## config.mk

```make
export PLATFORM = asap7
export DESIGN_NAME = node_input_arbiter
export DESIGN_NICKNAME = d
export VERILOG_FILES = /design/src/rtl/node_pkg.sv /design/src/rtl/node_input_fifo.sv /design/src/rtl/node_input_arbiter.sv
export SDC_FILE = /design/constraint.sdc
export NUM_CORES = 1
export LEC_CHECK = 0
export BUFFER_PORTS_ARGS = -buffer_cell BUFx4_ASAP7_75t_R
export CORE_MARGIN = 2.5
export CORE_UTILIZATION = 38
export CORNER = TC
export CTS_BUF_LIST = BUFx8_ASAP7_75t_R BUFx16f_ASAP7_75t_R
export CTS_CLUSTER_SIZE = 8
export DETAILED_ROUTE_END_ITERATION = 7
export GPL_ROUTABILITY_DRIVEN = 0
export SLEW_MARGIN = 10
export SYNTH_ARGS = -nofsm -noshare
export SYNTH_HDL_FRONTEND = slang
export SYNTH_HIERARCHICAL = 1
export SYNTH_MINIMUM_KEEP_SIZE = 0
export SYNTH_SLANG_ARGS = --single-unit
```

## constraint.sdc

```tcl
# times in ps, capacitances in fF
create_clock -name clk -period 380 [get_ports clk]
set_input_delay 19 -clock clk [delete_from_list [all_inputs] [get_ports clk]]
set_output_delay 19 -clock clk [all_outputs]
set_load 1 [all_outputs]
```

## src/rtl/node_pkg.sv

```systemverilog
// Shared definitions for the ring node ingress path: port codes, packet field
// positions and the round-robin port-advance helper.
package node_pkg;

    localparam logic [1:0] PORT_RING0 = 2'b00;
    localparam logic [1:0] PORT_RING1 = 2'b01;
    localparam logic [1:0] PORT_LOCAL = 2'b10;

    localparam int DEST_MSB         = 31;
    localparam int ORIG_MSB         = 28;
    localparam int NODE_IP_BITWIDTH = 3;

    typedef logic [31:0] packet_t;

    // Next port in the 00 -> 01 -> 10 -> 00 rotation; code 11 is treated like 10
    function automatic logic [1:0] next_port(input logic [1:0] port);
        return (port >= PORT_LOCAL) ? PORT_RING0 : port + 2'd1;
    endfunction

endpackage

```

## src/rtl/node_input_fifo.sv

```systemverilog
// Synchronous single-clock FIFO used once per ingress port. Full/empty are
// decoded from the registered occupancy count, so they never depend on a
// same-cycle push or pop.
module node_input_fifo #(
    parameter int DEPTH = 4,
    parameter int AW    = 2,
    parameter int WIDTH = 32
) (
    input  logic             clk,
    input  logic             rst,
    input  logic             push,
    input  logic [WIDTH-1:0] push_data,
    input  logic             pop,
    output logic [WIDTH-1:0] head_data,
    output logic             full,
    output logic             empty
);

    logic [WIDTH-1:0] mem [DEPTH];
    logic [AW-1:0]    rd_ptr;
    logic [AW-1:0]    wr_ptr;
    logic [AW:0]      count;
    logic             do_push;
    logic             do_pop;

    assign full      = (count == (AW + 1)'(DEPTH));
    assign empty     = (count == '0);
    assign do_push   = push && !full;
    assign do_pop    = pop && !empty;
    assign head_data = mem[rd_ptr];

    // Storage array is not reset; the emptied count makes old entries unreachable
    always_ff @(posedge clk) begin
        if (do_push) begin
            mem[wr_ptr] <= push_data;
        end
    end

    // Pointers wrap naturally because the depth is a power of two
    always_ff @(posedge clk or posedge rst) begin
        if (rst) begin
            rd_ptr <= '0;
            wr_ptr <= '0;
            count  <= '0;
        end else begin
            if (do_push) begin
                wr_ptr <= wr_ptr + 1'b1;
            end
            if (do_pop) begin
                rd_ptr <= rd_ptr + 1'b1;
            end
            case ({do_push, do_pop})
                2'b10:   count <= count + 1'b1;
                2'b01:   count <= count - 1'b1;
                default: count <= count;
            endcase
        end
    end

endmodule

```

## src/rtl/node_input_arbiter.sv

```systemverilog
// Ingress stage of a ring node: three per-port FIFOs feeding a round-robin
// arbiter with a registered output and a one-cycle controller_enable pulse.
// Optional macro RING_PRIORITY_EN: ring ports 00/01 share round-robin between
// themselves and the local port 10 is served only when both ring FIFOs are empty.
module node_input_arbiter
    import node_pkg::*;
#(
    parameter int FIFO_DEPTH = 4,
    parameter int FIFO_AW    = 2,
    parameter int DATA_WIDTH = 32
) (
    input  logic                  clk,
    input  logic                  rst,
    input  logic [DATA_WIDTH-1:0] in0_data,
    input  logic                  in0_valid,
    output logic                  in0_ready,
    input  logic [DATA_WIDTH-1:0] in1_data,
    input  logic                  in1_valid,
    output logic                  in1_ready,
    input  logic [DATA_WIDTH-1:0] in2_data,
    input  logic                  in2_valid,
    output logic                  in2_ready,
    input  logic                  out_ready,
    output logic [DATA_WIDTH-1:0] instruction_out,
    output logic [1:0]            source_port,
    output logic                  controller_enable
);

    logic [DATA_WIDTH-1:0] push_data [3];
    logic [DATA_WIDTH-1:0] head_data [3];
    logic [2:0]            valid_vec;
    logic [2:0]            full_vec;
    logic [2:0]            empty_vec;
    logic [2:0]            push_vec;
    logic [2:0]            pop_vec;
    logic [1:0]            last_grant;
    logic                  grant_valid;
    logic [1:0]            grant_port;
    logic [1:0]            cand;
    logic [DATA_WIDTH-1:0] grant_data;

    assign push_data[0] = in0_data;
    assign push_data[1] = in1_data;
    assign push_data[2] = in2_data;
    assign valid_vec    = {in2_valid, in1_valid, in0_valid};
    assign in0_ready    = !full_vec[0];
    assign in1_ready    = !full_vec[1];
    assign in2_ready    = !full_vec[2];
    assign push_vec     = valid_vec & ~full_vec;

    for (genvar p = 0; p < 3; p++) begin : g_fifo
        node_input_fifo #(
            .DEPTH (FIFO_DEPTH),
            .AW    (FIFO_AW),
            .WIDTH (DATA_WIDTH)
        ) u_fifo (
            .clk       (clk),
            .rst       (rst),
            .push      (push_vec[p]),
            .push_data (push_data[p]),
            .pop       (pop_vec[p]),
            .head_data (head_data[p]),
            .full      (full_vec[p]),
            .empty     (empty_vec[p])
        );
    end

    // Search ports starting after last_grant; empty flags come from registered
    // counts, so a packet pushed this cycle cannot be granted until next cycle
    always_comb begin
        grant_valid = 1'b0;
        grant_port  = PORT_RING0;
        cand        = last_grant;
        if (out_ready) begin
            for (int k = 0; k < 3; k++) begin
                cand = next_port(cand);
`ifdef RING_PRIORITY_EN
                if (!grant_valid && cand != PORT_LOCAL && !empty_vec[cand]) begin
`else
                if (!grant_valid && !empty_vec[cand]) begin
`endif
                    grant_valid = 1'b1;
                    grant_port  = cand;
                end
            end
`ifdef RING_PRIORITY_EN
            if (!grant_valid && !empty_vec[2]) begin
                grant_valid = 1'b1;
                grant_port  = PORT_LOCAL;
            end
`endif
        end
    end

    // Pop only the granted FIFO and steer its head to the output register
    always_comb begin
        pop_vec    = grant_valid ? (3'b001 << grant_port) : 3'b000;
        grant_data = head_data[0];
        case (grant_port)
            PORT_RING1: grant_data = head_data[1];
            PORT_LOCAL: grant_data = head_data[2];
            default:    grant_data = head_data[0];
        endcase
    end

    // Output register: outputs and pointer only move on a grant, enable pulses once
    always_ff @(posedge clk or posedge rst) begin
        if (rst) begin
            instruction_out   <= '0;
            source_port       <= PORT_RING0;
            controller_enable <= 1'b0;
            last_grant        <= PORT_LOCAL;
        end else begin
            controller_enable <= grant_valid;
            if (grant_valid) begin
                instruction_out <= grant_data;
                source_port     <= grant_port;
                last_grant      <= grant_port;
            end
        end
    end

endmodule

```

==> flow_metrics.tcl, run 1 <==
set metrics [dict create \
    ys_seq_area_frac 0.432 \
    critPathSlowestCell "OA211x2" \
    track_usage 0.0785 \
    maxSlewHeadroom 0.109 \
    wl_mm 7.49 \
    end_kind "flip-flop" \
    grt.busiest_layer "M2" \
    drv_slew 0 \
    drtIter0Drc 512 \
    path_depth 5 \
    clkTransAtPathRegs_ps 12 \
    vias 22800 \
    yosysTopAreaCell "DFFHQNx1" \
    path_delay_family "compound AO/OA/AOI/OAI gates" \
    path_cells "BUFx24, OA211x2, AO21x1, OA211x2, OR3x1" \
    period_share 1.00 \
    cp_common_cell "OA211x2" \
    synthCells 2385 \
    p_per_area_nw_per_um2 24000 \
    netlist_area_um2 310 \
    p_leak_uw 0.319 \
    synth_top_area_share 0.362 \
    yosysWarningCount 35 \
    post-place-ws_ps 25.9 \
    ff2ff_path_depth 5 \
    coreArea_um2 799 \
    final_common_cell "BUFx2" \
    worst-r2r-setup-slack_ps 0.04 \
    dpl.hpwl_mm 4.98 \
    swShare 0.335 \
    synth.top_cells.by_area "DFFHQNx1 36%, AO21x1 8.6%, NOR2x1 8.4%, DFFASRHQNx1 7.0%, OA211x2 6.7%" \
    fp.dieArea_um2 1120 \
    layout.cells.non_filler 3286 \
    period_needed_ps 380 \
    cts_root_buffer "BUFx8" \
    setup_slack_ps 0.0403 \
    crit_path_start "g_fifo[1].u_fifo/rd_ptr[0]" \
    dp_cells 2706 \
    cts_resized 0 \
    r2r-end "instruction_out[17]" \
    timing.fmax_mhz 2630 \
    worstPathRequired_ps 470 \
    skew_ps 13.7 \
    synth-seq-cells 441 \
    fin_area_um2 376 \
    grt_pass1_vias 21000 \
    vdd_drop_max_v 0.00714 \
    clock_path_buffers 3 \
    internal_power_uw 6010 \
    clock_latency_ps 108 \
    grtUsagem4 0.0197 \
    cts-buffers-inserted 61 \
    grt_max_degree 131 \
    wl_per_cell_um 2.28 \
    fin_nets 3111 \
    die_h_um 33.5 \
    critPathBufInv 1 \
    ys_types 27 \
    fp.dieW_um 33.5 \
    p_total_uw 9040 \
    gr-total-overflow 0 \
    areaGrowthSynthToFinish_pct 21.5 \
    max_stage_delay_ps 71 \
    start_util 0.387 \
    cts.sinks 441 \
    worstPathArrival_ps 469 \
    row_count 104 \
    h-tree-depth 2 \
    status "finished clean" \
    insertedDiodeCount 0 \
    finalHoldViolations 0 \
    crit_type "reg2reg" \
    numPortBuffers 139 \
    drv_cap 0 \
    drive_gt1_frac 0.419 \
    cts_tree "done" \
    worst_slew_pin_slew_ps 285 \
    setup_viol 0 \
    io_pins 140 \
    reg2reg_from "g_fifo[1].u_fifo/rd_ptr[0]" \
    drc 0 \
    pwr-share-seq 0.346 \
    hold_path_class "in2async" \
    p_clk_frac 0.188 \
    syn_avg_cell_area_um2 0.130 \
    cp-start-kind "flip-flop" \
    drt-vias-per-instance 6.93 \
    dr.pass1.iters 4 \
    place_area_um2 319 \
    grtUsagem3 0.159 \
    grt_pass1_wl_mm 11.4 \
    pwr-share-comb 0.466 \
    layout_common_cells "492 x BUFx2, 384 x DFFHQNx1, 305 x AO21x1, 297 x NOR2x1, 272 x INVx1" \
    ant_nets 0 \
    critPathMaxFanout 130 \
    p_sw_uw 3030 \
    m2_usage 0.185 \
]
[area by class of cell]
cell class	instances	area (um^2)
clock buffers	62	19.2
flip-flops and latches	441	134
multi-input cells	1486	142
well taps	261	7.61
repair buffers	702	58.1
fillers	4020	423
tie cells	57	2.49
clock inverters	17	1.41
inverters	260	11.4
[synth_stat cells]
cell type    instances
AND2x2              11
AND2x4               2
AND3x1             101
AO21x1             305
AO21x2             183
AO32x1              33
AOI21x1              1
BUFx12f             23
BUFx2               96
BUFx3               31
BUFx6f              44
DFFASRHQNx1         57
DFFHQNx1           384
INVx1              258
INVx2                2
NAND2x1            198
NAND2x2              6
NOR2x1             297
OA211x2            179
OA21x2             100
OAI21x1             10
OR2x2                3
OR3x1               41
OR4x1                1
TIEHIx1              4
XNOR2x2             12
XOR2x2               3
[power groups by stage]
| stage | logic [uW] | clock network [uW] | registers [uW] |
|---|---|---|---|
| floorplan | 3580 | 0 | 3090 |
| global placement | 3870 | 0 | 3160 |
| detailed placement | 3910 | 0 | 3160 |
| CTS | 4180 | 1710 | 3130 |
| global route | 4420 | 1770 | 3170 |
| finish | 4210 | 1700 | 3130 |
[repair_timing]
| action | CTS | global route |
|---|---|---|
| endpoints found under the hold margin | 433 | 0 |
| setup endpoints to repair | 0 | 16 |
| hold buffers | 492 | 0 |
| setup buffers | 0 | 9 |
[state kept, by name, summed over array words and instances, names as in the netlist]
name and count:
last_grant 1, g_fifo.u_fifo/wr_ptr 6, source_port 2, controller_enable 1, g_fifo.u_fifo/count 9, instruction_out 32
g_fifo.u_fifo/rd_ptr 6, g_fifo.u_fifo/mem 384
[worst max-delay path by stage]
stage / endpoint / slack [ps]
global placement: g_fifo[2].u_fifo/count[2] / 32
floorplan: g_fifo[2].u_fifo/count[2] / 12
finish: instruction_out[17] / 0.04
CTS: g_fifo[1].u_fifo/mem[2][9] / 10
detailed placement: g_fifo[2].u_fifo/count[2] / 26
global route: g_fifo[1].u_fifo/mem[2][7] / -2
[metrics by stage]
stage	setup TNS, ps	hold slack [ps]	util
4_1_cts	0	6.23	0.469
3_3_place_gp	0	47.5	0.399
6_report	0	13.1	0.470
2_1_floorplan	0	12.6	-
3_5_place_dp	0	47.7	0.399
5_1_grt	-7.26	7.52	0.470
[routing by layer]
layer / vias to the layer above / part of all wire / wire length (um)
M1: 9102 / - / -
M2: 12400 / 0.39 / 2950
M3: 1060 / 0.48 / 3590
M4: 181 / 0.095 / 712
M5: 0 / 0.032 / 243
M6: 0 / 0 / 0
M7: - / 0 / 0
[cell families (layout without fill, tap and decap cells)]
family	Yosys count	count (layout)	share of synthesized area
other cells	4	57	0.000565
buf+inv	454	1041	0.108
simple gates	660	660	0.188
flops	441	441	0.432
xor+xnor	15	15	0.00777
compound gates	811	811	0.264
[worst min-delay path: stages]
cell and delay (ps):
BUFx2 16, BUFx2 18, BUFx2 18, BUFx4 24, BUFx2 23, INVx1 30
No activity file was read; power rests on OpenSTA's default activity.
==> run 2, diff against run 1 <==
--- a/config.mk
+++ b/config.mk
@@ -6,6 +6,7 @@
 export NUM_CORES = 1
 export LEC_CHECK = 0
 export BUFFER_PORTS_ARGS = -buffer_cell BUFx4_ASAP7_75t_R
+export CORE_ASPECT_RATIO = 1.75
 export CORE_MARGIN = 2.5
 export CORE_UTILIZATION = 38
 export CORNER = TC
==> run 2 against run 1 <==
Critical path depth is 3 higher. Sequential cell count stayed put. Clock-buffer cell count is 1 lower. Global-route usage is 0.13 points lower. Power is 0.47% lower. Non-clock buffer count is 2 lower. Wire length is 0.68% higher. Sequential share of layout area stayed put. Sequential power hardly changed. Highest routed layer unchanged.
==> flow_metrics.tcl, run 2 (synthesized netlist as in run 1, its figures left out) <==
set metrics [dict create \
    regMostFlops "g_fifo.u_fifo/mem" \
    start_util 0.384 \
    drt-vias-per-instance 6.86 \
    clock_path_buffers 3 \
    worst-r2r-setup-slack_ps 9 \
    hold_start "in0_data[25]" \
    worstHoldPathCells 5 \
    crit_type "reg2reg" \
    maxSlewHeadroom 0.477 \
    insertedDiodeCount 0 \
    io_pins 140 \
    p_per_area_nw_per_um2 23900 \
    dpl.hpwl_mm 5.03 \
    skew_ps 13.7 \
    final_common_cell "BUFx2" \
    gr-total-overflow 0 \
    reg2reg_from "g_fifo[0].u_fifo/count[2]" \
    grt_pass1_wl_mm 11.4 \
    wl_mm 7.55 \
    setup_viol 0 \
    cts-buffers-inserted 61 \
    drv_slew 0 \
    numPortBuffers 139 \
    hold_path_class "in2reg" \
    wl_per_cell_um 2.28 \
    vdd_drop_max_v 0.00871 \
    cts.sinks 441 \
    clkTransAtPathRegs_ps 11 \
    status "finished clean" \
    ff2ff_path_depth 8 \
    track_usage 0.0772 \
    die_h_um 42.8 \
    worstPathArrival_ps 462 \
    cp-start-kind "flip-flop" \
    vias 22700 \
    layout_common_cells "490 x BUFx2, 384 x DFFHQNx1, 305 x AO21x1, 297 x NOR2x1, 276 x INVx1" \
    finalHoldViolations 0 \
    period_needed_ps 371 \
    drtIter0Drc 375 \
    setup_slack_ps 8.80 \
    dr.pass1.iters 4 \
    cts_resized 0 \
    grt_pass1_vias 21200 \
    coreArea_um2 807 \
    drive_gt1_frac 0.418 \
    fin_hold_ws_ps 8.06 \
    reg_top3 "g_fifo.u_fifo/mem: 384 flops, instruction_out: 32 flops, g_fifo.u_fifo/count: 9 flops" \
    fp.dieW_um 26.6 \
    drc 0 \
    largest_reg_flops 384 \
    hold_path_end "g_fifo[0].u_fifo/mem[2][25]" \
    row_count 139 \
    areaGrowthSynthToFinish_pct 21.5 \
    fin_nets 3110 \
    cts_tree "done" \
    cts_root_buffer "BUFx8" \
    drv_cap 0 \
    r2r-end "g_fifo[2].u_fifo/count[2]" \
    worst_slew_pin_slew_ps 167 \
    p_leak_uw 0.318 \
    ant_nets 0 \
    end_kind "flip-flop" \
    grt_max_degree 79 \
    h-tree-depth 2 \
    p_total_uw 9000 \
    period_share 0.977 \
    fp.dieArea_um2 1140 \
    timing.fmax_mhz 2690 \
    clock_latency_ps 108 \
    post-place-ws_ps 16.4 \
    worstPathRequired_ps 471 \
    critPathMaxFanout 10 \
]
## run 2: cell types whose count changed in the layout (fill, tap and decap cells not counted), sizes merged
| cell | previous run | this run |
|---|---|---|
| BUF | 764 | 761 |
| CKINVDC | 1 | 0 |
| INV | 276 | 281 |
| NAND2 | 204 | 205 |
## run 2: metrics by stage
step	util	instance area, um^2	TNS (ps)	instances
detailed placement	0.396	320	0	2726
floorplan	-	312	0	2438
CTS	0.465	375	0	3297
global placement	0.396	320	0	2726
finish	0.466	376	0	3305
global route	0.466	376	-0.493	3305
## run 2: area by class of cell
| class | count | area [um^2] |
|---|---|---|
| tie cells | 57 | 2.49 |
| clock buffers | 61 | 18.8 |
| flip-flops and latches | 441 | 134 |
| repair buffers | 700 | 58.0 |
| inverters | 260 | 11.4 |
| well taps | 278 | 8.11 |
| multi-input cells | 1487 | 142 |
| clock inverters | 21 | 1.18 |
| fillers | 4001 | 431 |
## run 2: worst max-delay path, cell delays in order (launching register included)
cell	delay, ps
DFFASRHQNx1	89
AND3x1	49
AND2x4	35
OAI21x1	24
INVx1	24
INVx1	29
NAND2x1	26
OR4x1	43
OA211x2	37
## run 2: worst max-delay path by stage
stage	depth (start not counted)	to	slack, ps	start
4_1_cts	7	g_fifo[2].u_fifo/mem[1][19]	12	g_fifo[2].u_fifo/count[1]
5_1_grt	8	g_fifo[2].u_fifo/count[2]	-0.5	g_fifo[0].u_fifo/count[2]
3_3_place_gp	7	g_fifo[2].u_fifo/mem[1][25]	20	g_fifo[2].u_fifo/count[1]
6_report	8	g_fifo[2].u_fifo/count[2]	9	g_fifo[0].u_fifo/count[2]
3_5_place_dp	7	g_fifo[2].u_fifo/mem[1][24]	16	g_fifo[2].u_fifo/count[1]
2_1_floorplan	11	g_fifo[2].u_fifo/count[2]	12	g_fifo[2].u_fifo/count[2]
## run 2: routing by layer
layer | track usage | routed length (um) | share of wire
M6 | 0 | 0 | 0
M4 | 0.0189 | 650 | 0.086
M7 | 0 | 0 | 0
M3 | 0.162 | 3740 | 0.50
M2 | 0.173 | 2930 | 0.39
M5 | 0.0190 | 228 | 0.030
## run 2: repair_timing
| action | 4_1_cts | 5_1_grt |
|---|---|---|
| hold buffers | 489 | 1 |
| setup buffers | 0 | 6 |
| endpoints found under the hold margin | 451 | 2 |
| endpoints found under the setup margin | 0 | 24 |
## run 2: power breakdown
part	switching, uW	internal, uW
logic	1940	2270
clock network	604	1060
registers	471	2650
==> run 3, diff against run 2 <==
--- a/config.mk
+++ b/config.mk
@@ -6,6 +6,8 @@
 export NUM_CORES = 1
 export LEC_CHECK = 0
 export BUFFER_PORTS_ARGS = -buffer_cell BUFx4_ASAP7_75t_R
+export CELL_PAD_IN_SITES_DETAIL_PLACEMENT = 1
+export CELL_PAD_IN_SITES_GLOBAL_PLACEMENT = 1
 export CORE_ASPECT_RATIO = 1.75
 export CORE_MARGIN = 2.5
 export CORE_UTILIZATION = 38
@@ -14,6 +16,7 @@
 export CTS_CLUSTER_SIZE = 8
 export DETAILED_ROUTE_END_ITERATION = 7
 export GPL_ROUTABILITY_DRIVEN = 0
+export PLACE_DENSITY_LB_ADDON = 0.1
 export SLEW_MARGIN = 10
 export SYNTH_ARGS = -nofsm -noshare
 export SYNTH_HDL_FRONTEND = slang
==> run 3 against run 2 <==
The run now ends with negative setup slack unresolved. Critical path depth down 3. Highest routed layer unchanged. Non-clock buffer count increased by 14. Maximum frequency shrank 4.2%. Clock-buffer cell count up 2. Hold slack lost 1.0 ps. Clock power is essentially flat. Largest power group unchanged. Via count up 2.1%.
==> flow_metrics.tcl, run 3 (synthesized netlist as in run 1, its figures left out) <==
set metrics [dict create \
    status "complete, but fails checks" \
    violations "negative setup slack" \
    worstPathRequired_ps 471 \
    p_sw_uw 3090 \
    wl_mm 8.36 \
    grt_pass1_vias 22200 \
    p_leak_uw 0.321 \
    pwr-share-comb 0.472 \
    worst-r2r-setup-slack_ps -8 \
    dr.pass1.iters 4 \
    regArea_um2 134 \
    finalHoldViolations 0 \
    swShare 0.338 \
    io_pins 140 \
    drive_gt1_frac 0.422 \
    fp.dieArea_um2 1140 \
    vdd_drop_max_v 0.00799 \
    final_common_cell "BUFx2" \
    wl_per_cell_um 2.52 \
    drv_slew 0 \
    clock_path_buffers 3 \
    crit_type "reg2reg" \
    multiInputGateArea_um2 142 \
    p_per_area_nw_per_um2 24200 \
    clock_latency_ps 106 \
    p_clk_frac 0.186 \
    clkTransAtPathRegs_ps 11 \
    cp_common_cell "OA211x2" \
    setup_slack_ps -7.57 \
    cp-start-kind "flip-flop" \
    pwr-share-seq 0.342 \
    path_delay_family "compound AO/OA/AOI/OAI gates" \
    largest_reg_flops 384 \
    maxSlewHeadroom 0.0838 \
    start_util 0.384 \
    dp_cells 2741 \
    dpl.hpwl_mm 5.60 \
    layout_common_cells "487 x BUFx2, 384 x DFFHQNx1, 305 x AO21x1, 294 x NOR2x1, 276 x INVx1" \
    period_needed_ps 388 \
    tns_ps -18.3 \
    end_kind "flip-flop" \
    internal_power_uw 6060 \
    critPathMaxFanout 116 \
    track_usage 0.0858 \
    place_area_um2 321 \
    gr-total-overflow 0 \
    p_total_uw 9150 \
    fin_area_um2 378 \
    fp.dieW_um 26.6 \
    regMostFlops "g_fifo.u_fifo/mem" \
    worstHoldPathCells 5 \
    coreArea_um2 807 \
    rsz0062_at_grt "false" \
    cts-buffers-inserted 61 \
    reg_top3 "g_fifo.u_fifo/mem: 384 flops, instruction_out: 32 flops, g_fifo.u_fifo/count: 9 flops" \
    cts_root_buffer "BUFx8" \
    period_share 1.02 \
    die_h_um 42.8 \
    vias 23200 \
    path_cells "BUFx24, OA211x2, AO21x1, OA211x2, OR3x1" \
    max_stage_delay_ps 73 \
    cts_tree "done" \
    drt-vias-per-instance 6.98 \
    numPortBuffers 139 \
    ff2ff_path_depth 5 \
    insertedDiodeCount 0 \
    fin_nets 3123 \
    timing.fmax_mhz 2580 \
    ant_nets 0 \
    setup_viol 6 \
    hold_path_class "in2reg" \
    hold_path_end "g_fifo[1].u_fifo/mem[2][9]" \
    cts.sinks 441 \
    critPathBufInv 1 \
    h-tree-depth 2 \
    worstPathArrival_ps 478 \
    reg2reg_from "g_fifo[2].u_fifo/rd_ptr[0]" \
    r2r-end "instruction_out[22]" \
    drc 0 \
    layout.cells.non_filler 3319 \
    row_count 139 \
    drtIter0Drc 411 \
    hold_start "in1_data[9]" \
    areaGrowthSynthToFinish_pct 22.1 \
    grt_pass1_wl_mm 12.5 \
    worst_slew_pin_slew_ps 293 \
    critPathSlowestCell "OA211x2" \
    skew_ps 11.4 \
    fill_cells 5329 \
    drv_cap 0 \
    grt_max_degree 117 \
]
==> run 3: cell count changes in the layout (fill, tap and decap cells not counted), sizes merged <==
cell,delta
BUF,+16
INV,-1
NAND2,-1
==> run 3: area by class of cell <==
cell class                 instances  area share
clock buffer                      63      0.0515
clock inverter                    20     0.00274
inverter                         260      0.0302
multi-input combinational       1486       0.377
sequential                       441       0.353
tap                              278      0.0214
tie                               57     0.00660
timing repair buffer             714       0.158
==> run 3: power by group through the flow <==
stage | clock network [uW] | registers, uW | logic (uW)
CTS | 1730 | 3140 | 4300
global route | 1780 | 3170 | 4540
floorplan | 0 | 3090 | 3580
global placement | 0 | 3160 | 3990
finish | 1700 | 3130 | 4310
detailed placement | 0 | 3170 | 4030
==> run 3: metrics by stage <==
stage	setup slack (ps)	util	hold slack [ps]
2_1_floorplan	11.7	-	12.6
3_3_place_gp	26.6	0.398	51.1
3_5_place_dp	20.5	0.398	51.6
4_1_cts	13.2	0.467	0.703
5_1_grt	0.593	0.469	0.796
6_report	-7.57	0.469	7.05
==> run 3: how the worst max path moves through the flow <==
| stage | start | to | slack [ps] | depth (start not counted) |
|---|---|---|---|---|
| 5_1_grt | g_fifo[0].u_fifo/count[1] | g_fifo[0].u_fifo/mem[0][22] | 0.6 | 10 |
| 3_5_place_dp | g_fifo[0].u_fifo/count[1] | g_fifo[0].u_fifo/mem[2][25] | 20 | 8 |
| 2_1_floorplan | g_fifo[2].u_fifo/count[2] | g_fifo[2].u_fifo/count[2] | 12 | 11 |
| 4_1_cts | g_fifo[2].u_fifo/count[1] | g_fifo[2].u_fifo/mem[2][7] | 13 | 10 |
| 3_3_place_gp | g_fifo[0].u_fifo/count[1] | g_fifo[0].u_fifo/mem[2][25] | 27 | 8 |
| 6_report | g_fifo[2].u_fifo/rd_ptr[0] | instruction_out[22] | -8 | 5 |
==> run 3: layer usage <==
metal | global-route usage | up-vias | routed length [um]
M6 | 0 | 0 | 0
M4 | 0.0225 | 141 | 624
M7 | 0 | - | 0
M3 | 0.191 | 832 | 4360
M5 | 0.0171 | 0 | 208
M1 | - | 9130 | -
M2 | 0.182 | 13100 | 3170
==> run 3: worst min-delay path, delay by kind of cell <==
kind	cells	cell delay, ps
buf+inv	4	81
compound gates	1	22
==> run 3: timing repair <==
| action | in CTS | in global routing |
|---|---|---|
| hold buffers | 487 | 0 |
| endpoints found under the setup margin | 0 | 40 |
| endpoints found under the hold margin | 430 | 0 |
| resized for setup | 0 | 5 |
| setup buffers | 0 | 8 |
